`config.mk`:
```
export PLATFORM = ihp-sg13g2
export DESIGN_NAME = ip_misc_fifo_rd_stream_flat
export DESIGN_NICKNAME = d
export VERILOG_FILES = /design/src/rtl/ip_misc_fifo_rd_stream_if.sv /design/src/rtl/ip_misc_fifo_rd_stream.sv /design/src/flat_wrapper.sv
export SDC_FILE = /design/constraint.sdc
export NUM_CORES = 1
export LEC_CHECK = 0
export BUFFER_PORTS_ARGS = -buffer_cell sg13g2_buf_4
export CAP_MARGIN = 0
export CORE_ASPECT_RATIO = 1.1
export CORE_MARGIN = 24
export CORE_UTILIZATION = 50
export CTS_BUF_LIST = sg13g2_buf_16
export DETAILED_ROUTE_END_ITERATION = 7
export PLACE_DENSITY = 0.75
export SLEW_MARGIN = 20
export SYNTH_ARGS = -nofsm -noshare
export SYNTH_HDL_FRONTEND = slang
export SYNTH_SLANG_ARGS = --single-unit
```
`constraint.sdc`:
```
create_clock -name i_rd_clk -period 3.5 [get_ports i_rd_clk]
set_clock_uncertainty 0.2 [all_clocks]
set_input_delay 0.35 -clock i_rd_clk [delete_from_list [all_inputs] [get_ports i_rd_clk]]
set_output_delay 0.35 -clock i_rd_clk [all_outputs]
set_load 0.02 [all_outputs]
```
`src/rtl/ip_misc_fifo_rd_stream_if.sv`:
```
// Read-side bundle between the async FIFO, the stream consumer and ip_misc_fifo_rd_stream.
// master is the adapter's view; slave is the view of whatever surrounds it.
interface ip_misc_fifo_rd_stream_if #(
  parameter int unsigned DATA_WIDTH = 32
);
  logic                  fifo_empty;
  logic                  fifo_rd_en;
  logic [DATA_WIDTH-1:0] fifo_d_out;
  logic                  flush;
  logic                  m_valid;
  logic                  m_ready;
  logic [DATA_WIDTH-1:0] m_data;
  logic                  m_last;
  logic [31:0]           word_cnt;

  modport master (
    input  fifo_empty, fifo_d_out, flush, m_ready,
    output fifo_rd_en, m_valid, m_data, m_last, word_cnt
  );

  modport slave (
    output fifo_empty, fifo_d_out, flush, m_ready,
    input  fifo_rd_en, m_valid, m_data, m_last, word_cnt
  );
endinterface

```
`src/rtl/ip_misc_fifo_rd_stream.sv`:
```
// FIFO read-port to valid/ready stream adapter with a 2-entry skid buffer,
// packet framing (m_last every PKT_LEN words), a word counter and flush handling.
module ip_misc_fifo_rd_stream #(
  parameter int unsigned DATA_WIDTH = 32,
  parameter int unsigned PKT_LEN    = 8
) (
  input  logic                       i_rd_clk,
  input  logic                       i_rst,
  ip_misc_fifo_rd_stream_if.master   bus
);

  typedef enum logic {StRun, StDrain} state_e;

  localparam logic [15:0] LastIdx = 16'(PKT_LEN - 1);

  state_e                r_state;
  logic [DATA_WIDTH-1:0] r_buf0;
  logic [DATA_WIDTH-1:0] r_buf1;
  logic [1:0]            r_count;
  logic                  r_inflight;
  logic [15:0]           r_pkt_cnt;
  logic [31:0]           r_word_cnt;

  logic       w_valid;
  logic       w_pop;
  logic       w_wr;
  logic       w_wr_idx;
  logic       w_rd_en;
  logic [2:0] w_occ;

  always_comb begin
    w_valid  = (r_count != 2'd0) && !bus.flush;
    w_pop    = w_valid && bus.m_ready;
    // Entries that will be occupied after this edge, counting the word still in flight.
    w_occ    = {1'b0, r_count} + {2'b00, r_inflight} - {2'b00, w_pop};
    w_rd_en  = !i_rst && !bus.fifo_empty && !bus.flush && (r_state == StRun) && (w_occ < 3'd2);
    w_wr     = r_inflight && (r_state == StRun) && !bus.flush;
    w_wr_idx = (r_count == 2'd1) && !w_pop;
  end

  always_ff @(posedge i_rd_clk or posedge i_rst) begin
    if (i_rst) begin
      r_state    <= StRun;
      r_buf0     <= '0;
      r_buf1     <= '0;
      r_count    <= 2'd0;
      r_inflight <= 1'b0;
      r_pkt_cnt  <= 16'd0;
      r_word_cnt <= 32'd0;
    end else begin
      unique case (r_state)
        StRun: begin
          if (bus.flush) begin
            r_count   <= 2'd0;
            r_pkt_cnt <= 16'd0;
            r_state   <= r_inflight ? StDrain : StRun;
          end else begin
            r_inflight <= w_rd_en;
            if (w_pop) begin
              r_buf0     <= r_buf1;
              r_word_cnt <= r_word_cnt + 32'd1;
              r_pkt_cnt  <= (r_pkt_cnt == LastIdx) ? 16'd0 : r_pkt_cnt + 16'd1;
            end
            // A write into slot 0 overrides the shift above, keeping order on pop+write.
            if (w_wr) begin
              if (w_wr_idx) r_buf1 <= bus.fifo_d_out;
              else          r_buf0 <= bus.fifo_d_out;
            end
            r_count <= r_count + 2'(w_wr) - 2'(w_pop);
          end
        end
        StDrain: begin
          r_inflight <= 1'b0;
          r_state    <= StRun;
          if (bus.flush) r_pkt_cnt <= 16'd0;
        end
      endcase
    end
  end

  assign bus.fifo_rd_en = w_rd_en;
  assign bus.m_valid    = w_valid;
  assign bus.m_data     = r_buf0;
  assign bus.m_last     = w_valid && (r_pkt_cnt == LastIdx);
  assign bus.word_cnt   = r_word_cnt;

endmodule

```
`src/flat_wrapper.sv`:
```
// flat-port wrapper written by rule: the top's interface ports become plain ports
module ip_misc_fifo_rd_stream_flat 
#(
  parameter int unsigned DATA_WIDTH = 32,
  parameter int unsigned PKT_LEN    = 8
)
  (i_rd_clk, i_rst, bus_fifo_empty, bus_fifo_d_out, bus_flush, bus_m_ready, bus_fifo_rd_en, bus_m_valid, bus_m_data, bus_m_last, bus_word_cnt);
  ip_misc_fifo_rd_stream_if #(.DATA_WIDTH(DATA_WIDTH)) bus_i ();
  input  logic i_rd_clk;
  input  logic i_rst;
  input wire logic [$bits(bus_i.fifo_empty)-1:0] bus_fifo_empty;
  input wire logic [$bits(bus_i.fifo_d_out)-1:0] bus_fifo_d_out;
  input wire logic [$bits(bus_i.flush)-1:0] bus_flush;
  input wire logic [$bits(bus_i.m_ready)-1:0] bus_m_ready;
  output wire logic [$bits(bus_i.fifo_rd_en)-1:0] bus_fifo_rd_en;
  output wire logic [$bits(bus_i.m_valid)-1:0] bus_m_valid;
  output wire logic [$bits(bus_i.m_data)-1:0] bus_m_data;
  output wire logic [$bits(bus_i.m_last)-1:0] bus_m_last;
  output wire logic [$bits(bus_i.word_cnt)-1:0] bus_word_cnt;
  assign bus_i.fifo_empty = bus_fifo_empty;
  assign bus_i.fifo_d_out = bus_fifo_d_out;
  assign bus_i.flush = bus_flush;
  assign bus_i.m_ready = bus_m_ready;
  assign bus_fifo_rd_en = bus_i.fifo_rd_en;
  assign bus_m_valid = bus_i.m_valid;
  assign bus_m_data = bus_i.m_data;
  assign bus_m_last = bus_i.m_last;
  assign bus_word_cnt = bus_i.word_cnt;
  ip_misc_fifo_rd_stream #(.DATA_WIDTH(DATA_WIDTH), .PKT_LEN(PKT_LEN)) u_core (.i_rd_clk(i_rd_clk), .i_rst(i_rst), .bus(bus_i));
endmodule
```
==> flow_summary.toml <==
[sta]
setup_ws_ns = 1.49
max_slew.worst_pin.slew_ns = 0.388
fanout_violations = 1
rsz0062_at_grt = "false"
tns_ns = 0
layout_min_cycle_time_ns = 2.01
drv_slew = 0
fmax_ghz = 0.497
finalSetupViolCount = 0
post-route-period-util_pct = 57.5
slew_headroom_pct = 84.5
final-hold-violation-count = 0

[detailed_routing]
vias_per_cell = 6.04
routed_wl_um = 19000
dr_total_vias = 3905
post_drt_wl_per_cell_um = 29.4
drc = 0
drtIter0Drc = 188
ant_nets = 0
dr.pass1.iters = 4

[clock_tree]
cts_max_level = 5
cts-root-buf = "buf_16"
ctsLongestPathBuffers = 3
cts_setup_buffers = 0
path_clk_slew_ns = 0.02
tritoncts = "done"
cts_sinks = 116
cts_buffers = 49
cts_hold_buf = 0
post_cts_resized = 0
clk_latency_ns = 0.28

[final_layout]
drive_gt1_share_pct = 24.3
final_nets = 673
fin_area_sq_mm = 0.0135
num-fill-cells = 716
seqCellArea_sq_mm = 0.00568
num_antenna_cells = 0
multi_input_area_sq_mm = 0.00359
area_growth_pct = 39.2

[power_and_ir_drop]
ir_worst_vdd_mv = 2.80
switching_share_pct = 18.1
seq_power_share_pct = 40.2
p_leak_nw = 463
p_comb_share_pct = 10.6
p_int_mw = 4.44
totalPowerFinal_mw = 5.42
p_per_area_mw_per_mm2 = 403
clkPwrFrac_pct = 49.2
switchingPower_uw = 982

[grt]
antenna_found_initial = 0
grt_pass1_vias = 4206
grt_pass1_wl_um = 30200
grt-ovfl-total = 0
grt_max_degree = 17
grt.total_usage_pct = 7.62

[floorplan]
nWellTaps = 0
die_area_sq_mm = 0.0350
design.portCount = 104
core_area_sq_mm = 0.0185
rows = 37
die_h_um = 194
start_util_pct = 52.2
die_w_um = 181

[synthesis]
syn-num-nets = 504
syn-cell-area_sq_mm = 0.00967
synth_sequential_area_ratio_pct = 58.8
yosys_warnings = 1
synth.top_cell.area_share_pct = 58.8
syn_inst = 467
synth_cell_types = 31
synth_common_cells = "116 x dfrbpq_1, 64 x mux2_1, 49 x nor2_1, 37 x a21oi_1, 25 x xor2_1"
yosys.area.top_type = "dfrbpq_1"
synth_comb_area_leader = "simple AND/OR/NAND/NOR gates"
synth_area_leaders = "dfrbpq_1 59%, mux2_1 12%, xor2_1 3.8%, nor2_1 3.7%, a21oi_1 3.5%"
synthMostInstantiatedCell = "dfrbpq_1"
yosys.area_share.simple_pct = 13.9
ys.flop_type = "dfrbpq_1"
postSynthAreaPerCell_sq_um = 20.7
muxShareOfSynthArea_pct = 12.2
postSynthRegisterBits = 116
synth_compound_area_share_pct = 4.48
synthXorXnorAreaFrac_pct = 6.61

[hold_path]
min_path_type = "in2reg"

[run_status]
violations = "max-fanout violations"
status = "finished, violations left"

[setup_path]
worst_setup_path_end_kind = "register"
cp_max_fo = 8
critPathLaunchType = "register"
worst_ep_required_time_ns = 3.46
critical_path_class = "reg2reg"
arrival_ns = 1.97

[place]
place.gp.congestion = 0.548
post_dp_cell_area_sq_mm = 0.0112
dpl.hpwl_um = 13800
pre_cts_slack_ns = 1.40
io_buffers = 103

[flow_run]
cap_violations = 0
[layout make-up]
| type | instances | share of cell area (%) |
|---|---|---|
| multi-input cells | 307 | 26.7 |
| repair buffers | 145 | 13.4 |
| flip-flops and latches | 116 | 42.2 |
| inverters | 17 | 0.688 |
| clock buffers | 49 | 16.5 |
| clock inverters | 12 | 0.485 |
[worst max-delay path: stages (launching register included)]
cell and delay (ns):
dfrbpq_1 0.26, o21ai_1 0.25, nor4_2 0.40, nand4_1 0.44, nor3_1 0.20, xor2_1 0.13
[cells by family (layout without fill, tap and decap cells)]
logic type,after synthesis,count (layout)
and+or+nand+nor,151,151
DFF,116,116
muxes,65,65
AOI/OAI and AO/OA,47,47
xor gates and xnor gates,44,44
buffers and inverters,44,223
[cell usage in the layout (no fill, tap or decap)]
cell type / instances
nand4_1: 10
and3_1: 2
nor2b_1: 21
buf_1: 42
buf_4: 103
mux2_2: 1
or3_1: 1
nor4_2: 2
xor2_1: 25
or2_1: 2
nand3_1: 16
mux2_1: 64
and4_2: 1
a21oi_1: 37
and4_1: 3
nor2_1: 49
nand2_1: 21
nor4_1: 7
and2_1: 5
a21o_1: 1
nor3_2: 1
nand2b_1: 4
o21ai_1: 7
xnor2_1: 19
a22oi_1: 2
dfrbpq_1: 116
buf_16: 49
nor3_1: 6
inv_1: 29
[stage by stage]
step           utilization, %  hold slack (ns)  cells
2_1_floorplan               -           0.0992    467
3_3_place_gp             60.3           0.0814    585
3_5_place_dp             60.3           0.0848    585
4_1_cts                  72.6           0.0338    646
5_1_grt                  72.6           0.0420    646
6_report                 72.6           0.0549    646
[state kept, by name, summed over array words and instances, names as in the netlist]
name                 cells
u_core.bus.m_data       32
u_core.bus.word_cnt     32
u_core.r_buf1           32
u_core.r_pkt_cnt        16
u_core.r_count           2
u_core.r_inflight        1
u_core.r_state           1
[routing by layer]
metal   track usage, %  wire, um  vias to the layer above
Metal1               -         -                     2041
Metal2            20.9     10900                     1801
Metal3            10.8      7730                       61
Metal4           0.170       325                        2
Metal5               0         3                        -
[power by group through the flow]
stage | sequential [mW] | combinational [mW] | clock, mW
detailed placement | 2.19 | 0.575 | 0
CTS | 2.18 | 0.586 | 2.68
global placement | 2.18 | 0.561 | 0
floorplan | 2.25 | 0.228 | 0
finish | 2.18 | 0.575 | 2.67
global route | 2.20 | 0.625 | 2.75
[final timing paths]
check / cells after the start / from / to / slack (ns)
worst max-delay path: 5 / u_core.r_count[0] / u_core.bus.word_cnt[15] / 1.49
worst min-delay path: 3 / bus_fifo_d_out[4] / u_core.bus.m_data[4] / 0.05
worst max register to register: 5 / u_core.r_count[0] / u_core.bus.word_cnt[15] / 1.49
worst min register to register: 1 / u_core.bus.word_cnt[28] / u_core.bus.word_cnt[28] / 0.09
max in group asynchronous: 6 / i_rst / u_core.bus.m_data[1] / 1.98
min in group asynchronous: 2 / i_rst / u_core.r_inflight / 0.11
No activity file was read; power rests on OpenSTA's default activity.
